Note: the PDK is modified. The flow below ran on IHP SG13G2 with a modified .lib file, in which the cells' delays, pin capacitances and power were randomly rescaled. The results are therefore not those of the original IHP SG13G2. The other PDK files (.lef, .gds, wire RC) are unchanged.

File: src/rtl/ctrl_fsm.sv
// Multi-cycle core control FSM: fetch/decode/execute/memory/writeback
// sequencing with halt parking and a retired-instruction counter.
module ctrl_fsm #(
    parameter int CNT_W = 32
) (
    input  logic             clk,
    input  logic             rst,
    input  logic             halt,
    output logic             imem_req,
    input  logic             imem_ack,
    output logic             dmem_req,
    input  logic             dmem_ack,
    output logic             dmem_we,
    input  logic [2:0]       decode_next,
    input  logic             is_load,
    input  logic             is_store,
    input  logic             wr_rd,
    output logic [2:0]       state_reg,
    output logic             ir_en,
    output logic             pc_en,
    output logic             reg_wr_en,
    output logic             retire,
    output logic [CNT_W-1:0] instret
);

    typedef enum logic [2:0] {
        FETCH  = 3'd0,
        DECODE = 3'd1,
        EXE    = 3'd2,
        MEM    = 3'd3,
        WB     = 3'd4,
        HALT   = 3'd5
    } state_t;

    state_t state;
    state_t state_nxt;
    logic   pend;
    logic   pend_nxt;

    always_ff @(posedge clk or negedge rst) begin
        if (!rst) begin
            state   <= FETCH;
            pend    <= 1'b0;
            instret <= '0;
        end else begin
            state <= state_nxt;
            pend  <= pend_nxt;
            if (retire)
                instret <= instret + CNT_W'(1);
        end
    end

    // A request left unacknowledged stays owed, so halt cannot cancel it.
    always_comb begin
        state_nxt = state;
        pend_nxt  = 1'b0;
        unique case (state)
            FETCH: begin
                if (imem_req) begin
                    if (imem_ack)
                        state_nxt = DECODE;
                    else
                        pend_nxt = 1'b1;
                end else begin
                    state_nxt = HALT;
                end
            end
            DECODE: begin
                if (decode_next == 3'd0)
                    state_nxt = FETCH;
                else
                    state_nxt = EXE;
            end
            EXE: begin
                if (is_load | is_store)
                    state_nxt = MEM;
                else
                    state_nxt = WB;
            end
            MEM: begin
                if (dmem_ack)
                    state_nxt = WB;
            end
            WB: state_nxt = FETCH;
            HALT: begin
                if (!halt)
                    state_nxt = FETCH;
            end
            default: state_nxt = FETCH;
        endcase
    end

    // Strobes are gated by rst so they drop as soon as reset asserts.
    always_comb begin
        imem_req  = 1'b0;
        ir_en     = 1'b0;
        dmem_req  = 1'b0;
        dmem_we   = 1'b0;
        pc_en     = 1'b0;
        retire    = 1'b0;
        reg_wr_en = 1'b0;
        if (rst) begin
            unique case (state)
                FETCH: begin
                    imem_req = pend | ~halt;
                    ir_en    = imem_req & imem_ack;
                end
                DECODE: begin
                    if (decode_next == 3'd0) begin
                        pc_en  = 1'b1;
                        retire = 1'b1;
                    end
                end
                MEM: begin
                    dmem_req = 1'b1;
                    dmem_we  = is_store;
                end
                WB: begin
                    reg_wr_en = wr_rd & ~is_store;
                    pc_en     = 1'b1;
                    retire    = 1'b1;
                end
                default: ;
            endcase
        end
    end

    assign state_reg = state;

endmodule

File: config.mk
export PLATFORM = ihp-sg13g2
export DESIGN_NAME = ctrl_fsm
export DESIGN_NICKNAME = d
export VERILOG_FILES = /design/src/rtl/ctrl_fsm.sv
export SDC_FILE = /design/constraint.sdc
export NUM_CORES = 1
export LEC_CHECK = 0
export BUFFER_PORTS_ARGS = -buffer_cell sg13g2_buf_2
export CORE_ASPECT_RATIO = 0.75
export CORE_UTILIZATION = 52
export CTS_CLUSTER_SIZE = 8
export DETAILED_ROUTE_END_ITERATION = 10
export LIB_FILES = /design/modified/sg13g2_stdcell_typ_1p20V_25C.lib
export PLACE_DENSITY = 0.83
export SYNTH_ARGS = -nofsm -noshare
export SYNTH_HDL_FRONTEND = slang
export SYNTH_SLANG_ARGS = --single-unit
export TNS_END_PERCENT = 100
File: constraint.sdc
create_clock -name clk -period 2.8 [get_ports clk]
set_input_delay 0.42 -clock clk [delete_from_list [all_inputs] [get_ports clk]]
set_output_delay 0.42 -clock clk [all_outputs]
set_load 0.05 [all_outputs]
File: ihp-sg13g2_excerpts/config.mk
# Some lines of ihp-sg13g2/config.mk
# The design's config.mk overrides what is set with ?=.
export DONT_USE_CELLS += \
sg13g2_lgcp_1 \
sg13g2_sighold \
sg13g2_slgcp_1 \
sg13g2_dfrbp_2
export MIN_ROUTING_LAYER    ?= Metal2
export MAX_ROUTING_LAYER    ?= Metal5
File: ihp-sg13g2_excerpts/tech.lef
# Some lines of ihp-sg13g2/lef/sg13g2_tech.lef
LAYER Metal1
  TYPE ROUTING ;
  DIRECTION HORIZONTAL ;
  PITCH 0.42 ;
  WIDTH 0.16 ;
END Metal1
LAYER Metal2
  TYPE ROUTING ;
  DIRECTION VERTICAL ;
  PITCH 0.48 ;
  WIDTH 0.20 ;
END Metal2
LAYER Metal3
  TYPE ROUTING ;
  DIRECTION HORIZONTAL ;
  PITCH 0.42 ;
  WIDTH 0.20 ;
END Metal3
LAYER Metal4
  TYPE ROUTING ;
  DIRECTION VERTICAL ;
  PITCH 0.48 ;
  WIDTH 0.20 ;
END Metal4
LAYER Metal5
  TYPE ROUTING ;
  DIRECTION HORIZONTAL ;
  PITCH 0.42 ;
  WIDTH 0.20 ;
END Metal5
# Some lines of ihp-sg13g2/lef/sg13g2_stdcell.lef
SITE CoreSite
  CLASS CORE ;
  SIZE 0.48 BY 3.78 ;
END CoreSite
File: ihp-sg13g2_excerpts/setRC.tcl
# Some lines of ihp-sg13g2/setRC.tcl
# kohm/um and pF/um, for estimates until the routed wires are extracted.
set_layer_rc -layer Metal2 -resistance 2.53519E-03 -capacitance 1.69121E-04
set_layer_rc -layer Metal3 -resistance 1.54329E-03 -capacitance 1.82832E-04
set_layer_rc -layer Metal4 -resistance 6.31424E-04 -capacitance 1.66454E-04
set_layer_rc -layer Metal5 -resistance 6.84051E-04 -capacitance 8.57431E-05
set_wire_rc -signal -resistance 2.07259E-03 -capacitance 1.73072E-04
set_wire_rc -clock -resistance 2.48603E-03 -capacitance 1.44812E-04
File: ihp-sg13g2_excerpts/modified/cells.lib
/* modified .lib: these are not the original PDK's values */
/* Excerpt of the modified library that the flow read. It holds, for a selection of cell families,
   the type with the most instances after synthesis (run 1). Some cells of the worst setup path
   after synthesis (run 1) are included. Delay tables are given for some arcs of that path, cut to
   the rows and columns near its slews and loads. Further tables are examples, with their first few
   index points only. Other cells, attributes and tables are omitted. */
/* /design/modified/sg13g2_stdcell_typ_1p20V_25C.lib (modified) */
library (sg13g2_stdcell_typ_1p20V_25C) {
  delay_model : table_lookup;
  capacitive_load_unit (1,pf);
  leakage_power_unit : "1pW";
  time_unit : "1ns";
  voltage_unit : "1V";
  input_threshold_pct_fall : 50;
  input_threshold_pct_rise : 50;
  nom_voltage : 1.2;
  output_threshold_pct_fall : 50;
  output_threshold_pct_rise : 50;
  slew_lower_threshold_pct_fall : 20;
  slew_lower_threshold_pct_rise : 20;
  slew_upper_threshold_pct_fall : 80;
  slew_upper_threshold_pct_rise : 80;
  power_lut_template (POWER_7x7ds1) {
    variable_1 : input_transition_time;
    variable_2 : total_output_net_capacitance;
  }
  lu_table_template (TIMING_DELAY_7x7ds1) {
    variable_1 : input_net_transition;
    variable_2 : total_output_net_capacitance;
  }
  power_lut_template (passive_POWER_7x1ds1) {
    variable_1 : input_transition_time;
  }
  cell (sg13g2_a21oi_1) {
    area : 9.072;
    cell_leakage_power : 121.346;
    pin (Y) {
      direction : "output";
      function : "!((A1*A2)+B1)";
      timing () {
        related_pin : "A1";
        timing_sense : negative_unate;
        timing_type : combinational;
        cell_rise (TIMING_DELAY_7x7ds1) {
          index_1 ("0.0186, 0.0966");
          index_2 ("0.001, 0.0234, 0.039");
          values ( \
            "0.0717726, 0.273416, 0.411166", \
            "0.111151, 0.323078, 0.461477" \
          );
        }
      }
    }
    pin (A1) {
      direction : "input";
      capacitance : 0.00382768;
    }
    pin (A2) {
      direction : "input";
      capacitance : 0.00387285;
    }
    pin (B1) {
      direction : "input";
      capacitance : 0.00365543;
    }
  }
  cell (sg13g2_and2_1) {
    area : 9.072;
    cell_leakage_power : 127.977;
    pin (X) {
      direction : "output";
      function : "(A*B)";
      timing () {
        related_pin : "B";
        timing_sense : positive_unate;
        timing_type : combinational;
        cell_rise (TIMING_DELAY_7x7ds1) {
          index_1 ("0.6408, 1.263, 2.5074");
          index_2 ("0.039, 0.0648");
          values ( \
            "0.338293, 0.414245", \
            "0.411861, 0.487724", \
            "0.515078, 0.592628" \
          );
        }
      }
    }
    pin (A) {
      direction : "input";
      capacitance : 0.00312735;
    }
    pin (B) {
      direction : "input";
      capacitance : 0.00311943;
    }
  }
  cell (sg13g2_buf_8) {
    area : 23.5872;
    cell_leakage_power : 789.667;
    pin (X) {
      direction : "output";
      function : "A";
      timing () {
        related_pin : "A";
        timing_sense : positive_unate;
        timing_type : combinational;
        cell_rise (TIMING_DELAY_7x7ds1) {
          index_1 ("0.0186, 0.0966, 0.174");
          index_2 ("0.001, 0.1872, 0.312");
          values ( \
            "0.0921862, 0.212373, 0.284754", \
            "0.15457, 0.276697, 0.348831", \
            "0.195155, 0.320522, 0.392502" \
          );
        }
      }
    }
    pin (A) {
      direction : "input";
      capacitance : 0.00950802;
    }
  }
  cell (sg13g2_dfrbpq_1) {
    area : 48.9888;
    cell_leakage_power : 331.835;
    pin (Q) {
      direction : "output";
      function : "IQ";
      timing () {
        related_pin : "CLK";
        timing_sense : non_unate;
        timing_type : rising_edge;
        cell_fall (TIMING_DELAY_7x7ds1) {
          index_1 ("0.0186, 0.0966, 0.174");
          index_2 ("0.0648, 0.108");
          values ( \
            "0.46934, 0.618467", \
            "0.528374, 0.677265", \
            "0.567682, 0.716569" \
          );
        }
      }
    }
    pin (CLK) {
      direction : "input";
      capacitance : 0.00290816;
      internal_power () {
        rise_power (passive_POWER_7x1ds1) {
          index_1 ("0.0186, 0.0966, 0.174");
          values ( \
            "0.0113782, 0.0109803, 0.0110075" \
          );
        }
      }
    }
    pin (D) {
      direction : "input";
      capacitance : 0.0014906;
    }
    pin (RESET_B) {
      direction : "input";
      capacitance : 0.00534099;
    }
    ff (IQ,IQN) {
      clear : "RESET_B'";
      clocked_on : "CLK";
      next_state : "D";
    }
  }
  cell (sg13g2_inv_2) {
    area : 7.2576;
    cell_leakage_power : 88.1692;
    pin (Y) {
      direction : "output";
      function : "!(A)";
      timing () {
        related_pin : "A";
        timing_sense : negative_unate;
        timing_type : combinational;
        cell_rise (TIMING_DELAY_7x7ds1) {
          index_1 ("0.3294, 0.6408");
          index_2 ("0.001, 0.0468, 0.078");
          values ( \
            "0.0610739, 0.256625, 0.333423", \
            "0.0735235, 0.34734, 0.451157" \
          );
        }
      }
    }
    pin (A) {
      direction : "input";
      capacitance : 0.00669636;
    }
  }
  cell (sg13g2_nand2_1) {
    area : 7.2576;
    pin (Y) {
      direction : "output";
      function : "!(A*B)";
      timing () {
        related_pin : "A";
        timing_sense : negative_unate;
        timing_type : combinational;
        cell_fall (TIMING_DELAY_7x7ds1) {
          index_1 ("0.0186, 0.0966, 0.174");
          index_2 ("0.001, 0.0234");
          values ( \
            "0.0560777, 0.230904", \
            "0.098452, 0.308014", \
            "0.122337, 0.374228" \
          );
        }
      }
    }
    pin (A) {
      direction : "input";
      capacitance : 0.0031168;
    }
    pin (B) {
      direction : "input";
      capacitance : 0.00321637;
    }
  }
  cell (sg13g2_nand4_1) {
    area : 10.8864;
    cell_leakage_power : 57.6902;
    pin (Y) {
      direction : "output";
      function : "!(A*B*C*D)";
      internal_power () {
        related_pin : "D";
        rise_power (POWER_7x7ds1) {
          index_1 ("0.0186, 0.0966");
          index_2 ("0.001, 0.0234");
          values ( \
            "0.00392932, 0.00386621", \
            "0.00358892, 0.00372615" \
          );
        }
      }
    }
    pin (A) {
      direction : "input";
      capacitance : 0.00310071;
    }
    pin (B) {
      direction : "input";
      capacitance : 0.00325117;
    }
    pin (C) {
      direction : "input";
      capacitance : 0.0032714;
    }
    pin (D) {
      direction : "input";
      capacitance : 0.00323929;
    }
  }
  cell (sg13g2_nor3_1) {
    area : 9.072;
    cell_leakage_power : 63.7063;
    pin (Y) {
      direction : "output";
      function : "!(A+B+C)";
    }
    pin (A) {
      direction : "input";
      capacitance : 0.00270988;
    }
    pin (B) {
      direction : "input";
      capacitance : 0.00272003;
    }
    pin (C) {
      direction : "input";
      capacitance : 0.00260888;
    }
  }
  cell (sg13g2_nor4_1) {
    area : 10.8864;
    pin (Y) {
      direction : "output";
      function : "!(A+B+C+D)";
      timing () {
        related_pin : "C";
        timing_sense : negative_unate;
        timing_type : combinational;
        cell_rise (TIMING_DELAY_7x7ds1) {
          index_1 ("0.0966, 0.174");
          index_2 ("0.039, 0.0648");
          values ( \
            "1.02231, 1.56241", \
            "1.06615, 1.60734" \
          );
        }
      }
    }
    pin (A) {
      direction : "input";
      capacitance : 0.00268807;
    }
    pin (B) {
      direction : "input";
      capacitance : 0.0027027;
    }
    pin (C) {
      direction : "input";
      capacitance : 0.0026751;
    }
    pin (D) {
      direction : "input";
      capacitance : 0.00254933;
    }
  }
  cell (sg13g2_o21ai_1) {
    area : 9.072;
    cell_leakage_power : 139.304;
    pin (Y) {
      direction : "output";
      function : "!((A1+A2)*B1)";
      timing () {
        related_pin : "A1";
        timing_sense : negative_unate;
        timing_type : combinational;
        cell_rise (TIMING_DELAY_7x7ds1) {
          index_1 ("0.0186, 0.0966");
          index_2 ("0.001, 0.0234, 0.039");
          values ( \
            "0.111625, 0.373457, 0.552743", \
            "0.159232, 0.427573, 0.607332" \
          );
        }
      }
    }
    pin (A1) {
      direction : "input";
      capacitance : 0.00421444;
    }
    pin (A2) {
      direction : "input";
      capacitance : 0.00417575;
    }
    pin (B1) {
      direction : "input";
      capacitance : 0.00401204;
    }
  }
  cell (sg13g2_or4_1) {
    area : 14.5152;
    cell_leakage_power : 104.252;
    pin (X) {
      direction : "output";
      function : "(A+B+C+D)";
      timing () {
        related_pin : "A";
        timing_sense : positive_unate;
        timing_type : combinational;
        cell_rise (TIMING_DELAY_7x7ds1) {
          index_1 ("0.0186, 0.0966, 0.174");
          index_2 ("0.001, 0.0234, 0.039");
          values ( \
            "0.0803845, 0.163257, 0.215837", \
            "0.13165, 0.21434, 0.266938", \
            "0.167075, 0.251235, 0.303642" \
          );
        }
      }
    }
    pin (A) {
      direction : "input";
      capacitance : 0.00344184;
    }
    pin (B) {
      direction : "input";
      capacitance : 0.00332121;
    }
    pin (C) {
      direction : "input";
      capacitance : 0.00327764;
    }
    pin (D) {
      direction : "input";
      capacitance : 0.00316845;
    }
  }
  cell (sg13g2_xnor2_1) {
    area : 14.5152;
    cell_leakage_power : 173.343;
    pin (Y) {
      direction : "output";
      function : "!(A^B)";
      timing () {
        related_pin : "A";
        timing_sense : non_unate;
        timing_type : combinational;
        cell_rise (TIMING_DELAY_7x7ds1) {
          index_1 ("0.0186, 0.0966");
          index_2 ("0.001, 0.0234, 0.039");
          values ( \
            "0.0587478, 0.201328, 0.298455", \
            "0.0884928, 0.23607, 0.333589" \
          );
        }
      }
      internal_power () {
        related_pin : "B";
        rise_power (POWER_7x7ds1) {
          index_1 ("0.0186, 0.0966, 0.174");
          index_2 ("0.001, 0.0234");
          values ( \
            "0.00747738, 0.0074463", \
            "0.00716042, 0.00730861", \
            "0.00716567, 0.00732172" \
          );
        }
      }
    }
    pin (A) {
      direction : "input";
      capacitance : 0.00579044;
    }
    pin (B) {
      direction : "input";
      capacitance : 0.00524096;
    }
  }
}
(results with the modified .lib)
Word-level counts from Yosys, hierarchy flattened
Index checks and enable logic that the tools add are counted.
- add/subtract/negate cells: 1
- equal/unequal tests: 8
- multiplexer cells: 23
- bitwise operators: 6
- reductions and logical operators: 3
- operators by type and width (operator ; count):
    adder 32 x 1 -> 32 bit (second input constant) ; 1
    two-way mux 1 bit ; 15
    two-way mux 3 bit ; 5
    one-hot mux 3 bit (5 select lines) ; 1
    == test 3 x 2 -> 1 bit (second input constant) ; 2
    == test 3 bit (second input constant) ; 2
    zero test 3 bit ; 2
    != test 2 bit (second input constant) ; 2
    == test 3 x 1 -> 1 bit (second input constant) ; 1
    != test 3 bit (second input constant) ; 1
    AND reduction 3 bit ; 1
    AND 1 bit ; 2
    two-way mux 2 bit ; 1
    inverter 1 bit ; 2
    bitwise OR 1 bit ; 2
    one-hot mux 1 bit (2 select lines) ; 1
- flip-flop bits (word level): 36
- input port bits: 11
- logic and storage cells: 44

Longest topological paths before layout
Gate-level depths: netlist (run 1).
- depth after elaboration: 6
- gate-level depth with buffers: 7
- mapped depth without buffers: 5

Worst setup path after synthesis (run 1)
OpenSTA, ideal clock, no wires.
- path type: reg2out
- start point: reg state[1] (netlist: state_reg[1])
- end point: out ir_en
- arrival time: 2.621 ns
- required time: 2.380 ns
- slack: -0.241 ns
- cell stages (with the launch flop): 5
- buffers on the path: 0
- cells stage by stage: dfrbpq_1 inv_2 nand2_1 nor4_1 and2_1
- word-level cells in the longest chain between the ends: 3
- ends and longest elaborated chain (element ; line ; text):
    start, declared ; 35 ; state_t state;
    start signal, assigned ; 46 ; state <= state_nxt;
    zero test 3 bit ; 103 ; unique case (state)
    two-way mux 1 bit ; 103 ;
    two-way mux 1 bit ; 102 ; if (rst) begin
    end, declared ; 19 ; output logic ir_en,
No other way between the ends.

Worst setup path in the final report (run 1)
- start point: reg state[2] (netlist: state_reg[2])
- end point: out reg_wr_en
- word-level cells in the longest chain between the ends: 3
- ends and longest elaborated chain (element ; line ; text):
    == test 3 bit ; 103 ;
    two-way mux 1 bit ; 103 ;
    two-way mux 1 bit ; 102 ;
    end, declared ; 21 ; output logic reg_wr_en,
No other way between the ends.

Cells and area after synthesis (run 1), for the excerpt's cell types
- instances and area (cell ; count ; total area (µm²)):
    dfrbpq_1 ; 36 ; 1763.6
    xnor2_1 ; 24 ; 348.4
    nand4_1 ; 14 ; 152.4
    nand2_1 ; 12 ; 87.1
    and2_1 ; 7 ; 63.5
    nor3_1 ; 6 ; 54.4
    a21oi_1 ; 3 ; 27.2
    o21ai_1 ; 3 ; 27.2
    buf_8 ; 2 ; 47.2
    nor4_1 ; 2 ; 21.8
    or4_1 ; 1 ; 14.5
    inv_2 ; 1 ; 7.3
    other types (15) ; 48 ; 528.0
    total ; 159 ; 3142.5

Cell delays on the worst setup path before layout (run 1)
OpenSTA, ideal clock, no wires.
- path type: reg2out
- launch clock arrival: 0.0000 ns
- arcs (cell ; arc ; transitions ; input transition (ns) ; load (pF) ; cell delay (ns)):
    dfrbpq_1 ; CLK -> Q ; rise -> fall ; 0.0000 ; 0.0795 ; 0.5061
    inv_2 ; A -> Y ; fall -> rise ; 0.3838 ; 0.0134 ; 0.1198
    nand2_1 ; A -> Y ; rise -> fall ; 0.1076 ; 0.0054 ; 0.1444
    nor4_1 ; C -> Y ; fall -> rise ; 0.1086 ; 0.0552 ; 1.3694
    and2_1 ; B -> X ; rise -> rise ; 1.7061 ; 0.0500 ; 0.4812
- arrival time: 2.6210 ns
- required time: 2.3800 ns
- slack: -0.2410 ns

(results with the modified .lib)
==> results.py, run 1 <==
metrics = {
    "outcome": {
        "outcome": "complete, no violations",
    },
    "detailed_routing": {
        "routedWlPerCell_um": 25.4,
        "drcViolationCount": 0,
        "wl_um": 6020,
        "dr_total_vias": 1403,
        "drt.antenna.violating_nets": 0,
        "drt_iter0_markers": 72,
        "avgViaCountPerCell": 5.92,
        "drt_first_pass_iters": 4,
    },
    "timing": {
        "fin_crit_sh": 0.961,
        "clock.fmax_mhz": 372,
        "max_slew_margin": 0.776,
        "slew_violations": 0,
        "skew_ps": 8.73,
        "tightest_slew_ps": 562,
        "min_period_ps": 2690,
        "finalHoldViolCount": 0,
        "setup_viol": 0,
        "drv_fanout": 0,
    },
    "floorplan": {
        "die_x_um": 125,
        "dieArea_sq_um": 12800,
        "core_sq_um": 5740,
        "rows": 17,
        "start_util": 0.548,
        "num_tap_cells": 0,
        "io_pins": 53,
        "die_height_um": 102,
    },
    "synth": {
        "syn_area_sq_um": 3140,
        "ys_seq_area_frac": 0.561,
        "synthTopCellsByCount": "dfrbpq_1 (36), xnor2_1 (24), nand4_1 (14)",
        "synth.avg_cell_area_sq_um": 19.8,
        "ys_ff_latch": 36,
        "netlist_instances": 159,
        "dominantRegCellSynth": "dfrbpq_1",
        "synth_cell_types": 27,
        "synth_top_cell_area_share": 0.561,
        "syn_nets": 170,
        "synth_top_cell_by_area": "dfrbpq_1",
        "yosys_warnings": 1,
        "synth_most_common_cell": "dfrbpq_1",
        "synth.area.top_cells": "dfrbpq_1 (56%), xnor2_1 (11%), nand4_1 (4.8%)",
    },
    "clock_tree": {
        "root_buffer": "buf_4",
        "hold_buffers": 0,
        "cts_tree": "done",
        "clk_pin_slew_ps": 70,
        "clock_latency_ps": 400,
        "cts_buffer_depth": 2,
        "cts_buffers": 9,
        "clock_sinks": 36,
        "htreeDepth": 3,
    },
    "pwr": {
        "p_leak_nw": 90.5,
        "seqPwrFrac": 0.595,
        "switching_share": 0.258,
        "comb_power_share": 0.219,
        "peakVddDrop_v": 0.00389,
        "switching_power_mw": 0.351,
        "p_int_mw": 1.01,
        "clockPowerShare": 0.186,
        "power_density_nw_per_um2": 352,
    },
    "placed_design": {
        "gp_congestion": 0.487,
        "io_buffers": 52,
        "placed_area_sq_um": 3650,
        "dp.cells": 220,
        "hpwl_um": 4760,
    },
    "final_layout": {
        "largest_reg_flops": 32,
        "regArea_sq_um": 1760,
        "drive_gt1_frac": 0.312,
        "antenna_cells": 0,
        "num-fill-cells": 273,
        "nNetsFinal": 246,
        "fin_cells": 237,
        "finish.instance_area_sq_um": 3860,
        "multi_input_area_sq_um": 1320,
        "syn2layout_area_growth_pct": 22.9,
        "fin_util": 0.673,
    },
    "global_route": {
        "grt_pass1_wl_um": 9470,
        "globalRouteTotalUtil": 0.0660,
        "grt_antenna_before_repair": 0,
        "grt_max_degree": 9,
        "gr-total-overflow": 0,
        "first_global_vias": 1484,
    },
    "setup_path": {
        "cp_cell_sequence": "buf_1, nor2b_2, nand3_1, nor3_2, buf_2",
        "crit_required_ps": 2380,
        "worstSetupStartpointType": "flop",
        "crit_slowest_cell": "nor2b_2",
        "critPathKind": "reg2out",
        "cpPeakStageDelay_ps": 350,
        "cp.arrival_ps": 2270,
        "endpoint_kind": "output pin",
        "path_max_fanout": 7,
    },
    "hold_path": {
        "hold_path.class": "in2reg",
    },
    "run": {
        "drv_cap": 0,
    },
}
[area by class of cell]
| class | count | area share |
|---|---|---|
| Timing Repair Buffer | 69 | 0.155 |
| Multi-Input combinational cell | 117 | 0.342 |
| Sequential cell | 36 | 0.457 |
| Inverter | 2 | 0.00329 |
| Clock buffer | 13 | 0.0432 |
[kinds of logic (layout without fill, tap and decap cells)]
group           Yosys count  after routing  synth area share
simple gates             77             77             0.240
buf+inv                   6             84            0.0260
compound gates            8              8            0.0254
xor+xnor                 32             32             0.148
flops                    36             36             0.561
[power groups by stage]
stage	registers (mW)	logic, mW	clock network, mW
floorplan	0.896	0.139	0
global placement	0.820	0.290	0
detailed placement	0.823	0.294	0
CTS	0.807	0.294	0.258
global route	0.812	0.316	0.278
finish	0.809	0.298	0.253
[worst paths after layout]
check	from	end	slack [ps]	cells past startpoint
hold reg to reg	instret[31]$_DFFE_PN0P_	instret[31]$_DFFE_PN0P_	450	1
setup reg to reg	state_reg[0]$_DFFE_PN0P_	instret[13]$_DFFE_PN0P_	220	7
hold / removal	imem_ack	pend$_DFF_PN0_	230	2
max in group asynchronous	rst	instret[6]$_DFFE_PN0P_	980	4
min in group asynchronous	rst	instret[4]$_DFFE_PN0P_	830	2
setup / recovery	state_reg[2]$_DFFE_PN0P_	reg_wr_en	110	5
[routing by layer]
| metal | wire, um | GRT usage |
|---|---|---|
| Metal4 | 185 | 0.00633 |
| Metal5 | 0 | 0 |
| Metal3 | 2510 | 0.0993 |
| Metal2 | 3330 | 0.168 |
[per-stage QoR]
step	total power, mW	setup slack [ps]	setup TNS [ps]	hold WS (ps)
finish	1.36	109	0	228
global route	1.41	-13.4	-13.4	210
CTS	1.36	9.59	0	220
detailed placement	1.12	145	0	426
global placement	1.11	287	0	401
floorplan	1.03	36.1	0	527
[cells in the final DEF (no fill, tap or decap), drive strengths merged, types with 2 or more instances in the layout]
cell type  synthesis  final
nor2b              5      5
nand2b             2      2
inv                2      2
and2               8      8
xnor2             24     24
xor2               8      8
nand3             12     12
and3               4      4
nand4             14     14
nor3               7      7
nor4               3      3
o21ai              3      3
buf                4     82
a21oi              3      3
dfrbpq            36     36
nand2             12     12
nor2               6      6
and4               3      3
[critical path, delay by kind of cell, from the launching register on]
family / cells / cell delay [ps]
buffers and inverters: 2 / 650
and+or+nand+nor: 3 / 890
DFF: 1 / 340
[repair_timing]
item / 4_1_cts / 5_1_grt
setup buffers: 0 / 4
hold endpoints to repair: 0 / 0
resized for setup: 0 / 2
setup endpoints to repair: 0 / 14
(Power assumes the default switching activity.)
==> run 2, diff against run 1 <==
--- a/config.mk
+++ b/config.mk
@@ -5,6 +5,7 @@
 export SDC_FILE = /design/constraint.sdc
 export NUM_CORES = 1
 export LEC_CHECK = 0
+export ABC_AREA = 1
 export BUFFER_PORTS_ARGS = -buffer_cell sg13g2_buf_2
 export CORE_ASPECT_RATIO = 0.75
 export CORE_UTILIZATION = 52
(results with the modified .lib)
==> run 2 against run 1 <==
Register-to-register slack improved by 70 ps. Clock power up 5%. Largest power group unchanged. Sequential share of layout area about the same. Cell count is 5.9% higher.
==> results.py, run 2 <==
metrics = {
    "timing": {
        "fin_setup_tns_ps": 0,
        "setup_slack_ps": 294,
        "clock.fmax_mhz": 399,
        "rsz0062_at_grt": "false",
        "tightest_slew_ps": 378,
        "slew_violations": 0,
        "drv_fanout": 0,
        "finalHoldViolCount": 0,
        "hold_ws_ps": 276,
        "fin_crit_sh": 0.895,
        "max_slew_margin": 0.849,
        "setup_viol": 0,
        "skew_ps": 11.8,
        "min_period_ps": 2510,
    },
    "pwr": {
        "peakVddDrop_v": 0.00556,
        "p_leak_nw": 90.8,
        "power.total_mw": 1.50,
        "power_density_nw_per_um2": 388,
    },
    "final_layout": {
        "mostFrequentLayoutCells": "buf_2 (56), dfrbpq_1 (33), inv_1 (19)",
        "largest_reg_flops": 32,
        "final_common_cell": "buf_2",
        "antenna_cells": 0,
        "syn2layout_area_growth_pct": 22.4,
        "num-fill-cells": 277,
        "finish.instance_area_sq_um": 3870,
        "drive_gt1_frac": 0.307,
        "nNetsFinal": 257,
    },
    "floorplan": {
        "io_pins": 53,
        "die_x_um": 125,
        "start_util": 0.548,
        "dieArea_sq_um": 12800,
        "num_tap_cells": 0,
        "rows": 17,
        "die_height_um": 103,
        "core_sq_um": 5770,
    },
    "placed_design": {
        "place_ws_ps": 211,
        "io_buffers": 52,
        "placed_area_sq_um": 3680,
        "gp_congestion": 0.574,
        "hpwl_um": 4530,
    },
    "run": {
        "drv_cap": 0,
    },
    "setup_path": {
        "endpoint_kind": "flop",
        "crit_required_ps": 3040,
        "reg2reg_from": "state_reg[2]$_DFFE_PN0P_",
        "critPathKind": "reg2reg",
        "crit_path_start": "state_reg[2]$_DFFE_PN0P_",
        "worstSetupStartpointType": "flop",
        "timing.rr.end": "instret[5]$_DFFE_PN0P_",
        "crit_end": "instret[5]$_DFFE_PN0P_",
        "rrSetupSlack_ps": 290,
        "path_max_fanout": 5,
        "cp.arrival_ps": 2750,
        "r2r_cells": 10,
    },
    "synth": {
        "syn_area_sq_um": 3160,
        "synth_top_cell_by_area": "dfrbpq_1",
        "syn_nets": 188,
        "synth.avg_cell_area_sq_um": 17.9,
        "synth.area.top_cells": "dfrbpq_1 (56%), xor2_1 (6.4%), and3_1 (5.2%)",
        "netlist_instances": 177,
        "ys_seq_area_frac": 0.558,
        "dominantRegCellSynth": "dfrbpq_1",
        "yosys_warnings": 1,
        "synthTopCellsByCount": "dfrbpq_1 (36), inv_1 (19), nor2_1 (15)",
        "synth_most_common_cell": "dfrbpq_1",
        "synth_cell_types": 25,
        "synth_top_cell_area_share": 0.558,
        "ys_ff_latch": 36,
    },
    "global_route": {
        "globalRouteTotalUtil": 0.0678,
        "grt_max_degree": 9,
        "grt_pass1_wl_um": 9420,
        "first_global_vias": 1489,
        "gr-total-overflow": 0,
        "grt_antenna_before_repair": 0,
    },
    "clock_tree": {
        "clock_sinks": 36,
        "clk_pin_slew_ps": 70,
        "cts_resized": 0,
        "hold_buffers": 0,
        "root_buffer": "buf_4",
        "cts_tree": "done",
        "htreeDepth": 3,
        "cts_buffers": 9,
        "clock_latency_ps": 420,
        "cts_buffer_depth": 2,
    },
    "hold_path": {
        "hold_path.class": "in2reg",
        "hold_start": "imem_ack",
    },
    "outcome": {
        "outcome": "complete, no violations",
    },
    "detailed_routing": {
        "routedWlPerCell_um": 22.8,
        "wl_um": 5720,
        "dr_total_vias": 1366,
        "avgViaCountPerCell": 5.44,
        "drt_first_pass_iters": 4,
        "drcViolationCount": 0,
        "drt_iter0_markers": 95,
        "drt.antenna.violating_nets": 0,
    },
}
[run 2: worst min path at each step]
stage                                         to  cells after the start
final                             pend$_DFF_PN0_                      2
after global routing              pend$_DFF_PN0_                      2
after CTS                         pend$_DFF_PN0_                      2
after detailed placement  instret[8]$_DFFE_PN0P_                      1
after global placement    instret[8]$_DFFE_PN0P_                      1
after floorplan                   pend$_DFF_PN0_                      1
[run 2: what timing repair did]
item / CTS / global route
endpoints found under the hold margin: 0 / 0
setup buffers: 0 / 1
endpoints found under the setup margin: 0 / 1
[run 2: cell families (layout without fill, tap and decap cells)]
group           Yosys count  count (layout)  synth area share
buf+inv                  23              97            0.0453
flops                    36              36             0.558
mux                       1               1           0.00631
xor+xnor                 23              23             0.106
compound gates           18              18            0.0551
simple gates             76              76             0.230
[run 2: per-layer routing]
| metal | vias to the layer above | GRT usage | routed length, um |
|---|---|---|---|
| Metal1 | 751 | - | - |
| Metal2 | 596 | 0.173 | 3040 |
| Metal3 | 19 | 0.107 | 2560 |
| Metal4 | 0 | 0 | 119 |
| Metal5 | - | 0 | 0 |
[run 2: layout make-up]
| type | count | area, sq um | area share |
|---|---|---|---|
| inverter | 22 | 136 | 0.0351 |
| timing repair buffer | 59 | 523 | 0.135 |
| sequential | 36 | 1770 | 0.457 |
| multi-input combinational | 118 | 1260 | 0.324 |
| clock buffer | 16 | 189 | 0.0487 |
[run 2: where the power goes]
part / switching, mW / internal [mW]
clock network: 0.126 / 0.139
logic: 0.244 / 0.126
registers: 0.0617 / 0.804
total: 0.432 / 1.07
[run 2: through the flow]
step	util	instances
final	0.671	251
after global routing	0.671	251
after CTS	0.670	250
after detailed placement	0.637	234
after global placement	0.637	234
after floorplan	-	177
[run 2: worst max-delay path, stage by stage, from the launching register on]
cell	delay (ps)
dfrbpq_2	340
inv_1	90
and3_1	140
nand2_1	170
a21oi_2	220
inv_4	90
nor3_2	240
nand2_2	260
nor2b_2	250
nand3_1	290
nor2b_1	220
==> run 3, diff against run 2 <==
--- a/config.mk
+++ b/config.mk
@@ -7,7 +7,7 @@
 export LEC_CHECK = 0
 export ABC_AREA = 1
 export BUFFER_PORTS_ARGS = -buffer_cell sg13g2_buf_2
-export CORE_ASPECT_RATIO = 0.75
+export CORE_ASPECT_RATIO = 1.25
 export CORE_UTILIZATION = 52
 export CTS_CLUSTER_SIZE = 8
 export DETAILED_ROUTE_END_ITERATION = 10
(results with the modified .lib)
==> run 3 against run 2 <==
Critical path type is now reg2out. Count of clock-buffer cells in the layout unchanged. Fmax about the same. Flip-flop and latch count unchanged.
==> results.py, run 3 (synthesis gave the netlist of run 2 again) <==
metrics = {
    "outcome": {
        "outcome": "complete, no violations",
    },
    "clock_tree": {
        "cts_buffers": 9,
        "root_buffer": "buf_4",
        "postCtsSetupBuffers": 0,
        "cts_tree": "done",
        "cts_resized": 0,
        "clk_pin_slew_ps": 70,
        "clock_latency_ps": 410,
        "htreeDepth": 3,
        "hold_buffers": 0,
        "clock_sinks": 36,
        "cts_buffer_depth": 2,
    },
    "detailed_routing": {
        "drt_iter0_markers": 66,
        "drt.antenna.violating_nets": 0,
        "wl_metal4_um": 58,
        "wl_um": 5730,
        "wl_metal2_um": 3250,
        "drt_first_pass_iters": 4,
        "avgViaCountPerCell": 5.46,
        "drcViolationCount": 0,
        "dr_total_vias": 1366,
        "routedWlPerCell_um": 22.9,
        "metal3_length_um": 2380,
    },
    "final_layout": {
        "final_common_cell": "buf_2",
        "drive_gt1_frac": 0.312,
        "largest_reg_flops": 32,
        "mostFrequentLayoutCells": "buf_2 (57), dfrbpq_1 (33), inv_1 (19)",
        "syn2layout_area_growth_pct": 22.3,
        "nNetsFinal": 256,
        "finish.instance_area_sq_um": 3870,
        "antenna_cells": 0,
    },
    "hold_path": {
        "hold_start": "imem_ack",
        "hold_path.class": "in2reg",
        "hold_end": "pend$_DFF_PN0_",
        "holdPathStages": 2,
    },
    "timing": {
        "setup_viol": 0,
        "drv_fanout": 0,
        "tightest_slew_ps": 398,
        "min_period_ps": 2500,
        "clock.fmax_mhz": 399,
        "rsz0062_at_grt": "false",
        "slew_violations": 0,
        "skew_ps": 11.0,
        "finalHoldViolCount": 0,
        "fin_crit_sh": 0.894,
        "fin_setup_tns_ps": 0,
        "max_slew_margin": 0.841,
    },
    "pwr": {
        "switching_share": 0.285,
        "comb_power_share": 0.245,
        "switching_power_mw": 0.425,
        "power_density_nw_per_um2": 386,
        "p_leak_nw": 88.9,
        "clockPowerShare": 0.175,
        "p_int_mw": 1.07,
        "seqPwrFrac": 0.580,
        "peakVddDrop_v": 0.00277,
    },
    "global_route": {
        "first_global_vias": 1400,
        "globalRouteTotalUtil": 0.0661,
        "gr-total-overflow": 0,
        "grt_pass1_wl_um": 8950,
        "grt_max_degree": 9,
        "grt_antenna_before_repair": 0,
    },
    "setup_path": {
        "worstSetupStartpointType": "flop",
        "rrSetupSlack_ps": 380,
        "cp.arrival_ps": 2080,
        "endpoint_kind": "output pin",
        "r2r_cells": 10,
        "reg2reg_from": "state_reg[2]$_DFFE_PN0P_",
        "critPathKind": "reg2out",
        "timing.rr.end": "instret[5]$_DFFE_PN0P_",
        "path_max_fanout": 4,
        "crit_required_ps": 2380,
        "crit_path_start": "state_reg[2]$_DFFE_PN0P_",
    },
    "floorplan": {
        "rows": 22,
        "dieArea_sq_um": 12800,
        "core_sq_um": 5750,
        "die_height_um": 122,
        "start_util": 0.550,
        "io_pins": 53,
        "die_x_um": 105,
        "num_tap_cells": 0,
    },
    "placed_design": {
        "hpwl_um": 4650,
        "io_buffers": 52,
        "gp_congestion": 0.568,
        "placed_area_sq_um": 3680,
    },
    "run": {
        "drv_cap": 0,
    },
}
-- run 3: layout make-up --
class	count	area (sq um)
Inverter	22	136
Clock buffer	16	189
Timing Repair Buffer	58	517
Multi-Input combinational cell	118	1260
Sequential cell	36	1770
Fill cell	297	1880
-- run 3: worst max-delay path, stage by stage, from the launching register on --
cell and delay [ps]:
dfrbpq_2 340, inv_1 90, nand2_1 210, nor2_1 240, nand2_1 250, nor2b_1 210
buf_2 330
-- run 3: worst max path at each step --
stage                                  end  slack, ps
floorplan           instret[5]$_DFFE_PN0P_         40
global placement    instret[5]$_DFFE_PN0P_        320
detailed placement  instret[5]$_DFFE_PN0P_        200
CTS                                  ir_en        310
global route                         ir_en         80
finish                               ir_en        300
-- run 3: power by group through the flow --
| stage | Sequential [mW] | Combinational, mW | Clock [mW] |
|---|---|---|---|
| after floorplan | 0.973 | 0.171 | 0 |
| after CTS | 0.865 | 0.367 | 0.268 |
| after detailed placement | 0.881 | 0.366 | 0 |
| after global placement | 0.880 | 0.362 | 0 |
| after global routing | 0.873 | 0.389 | 0.289 |
| final | 0.866 | 0.365 | 0.261 |
-- run 3: metal layers --
| layer | track usage | vias up | part of all wire |
|---|---|---|---|
| Metal3 | 0.0994 | 18 | 0.41 |
| Metal5 | 0 | - | 0.0075 |
| Metal1 | - | 746 | - |
| Metal2 | 0.175 | 600 | 0.57 |
| Metal4 | 0 | 2 | 0.010 |
-- run 3: through the flow --
step           setup WS (ps)  power, mW  utilization  hold WS, ps  std cells
6_report                 296       1.49        0.673          276        250
5_1_grt                 81.8       1.55        0.673          270        250
4_1_cts                  310       1.50        0.673          262        250
3_5_place_dp             200       1.25        0.640          439        234
3_3_place_gp             321       1.24        0.640          429        234
2_1_floorplan           42.6       1.14            -          558        177
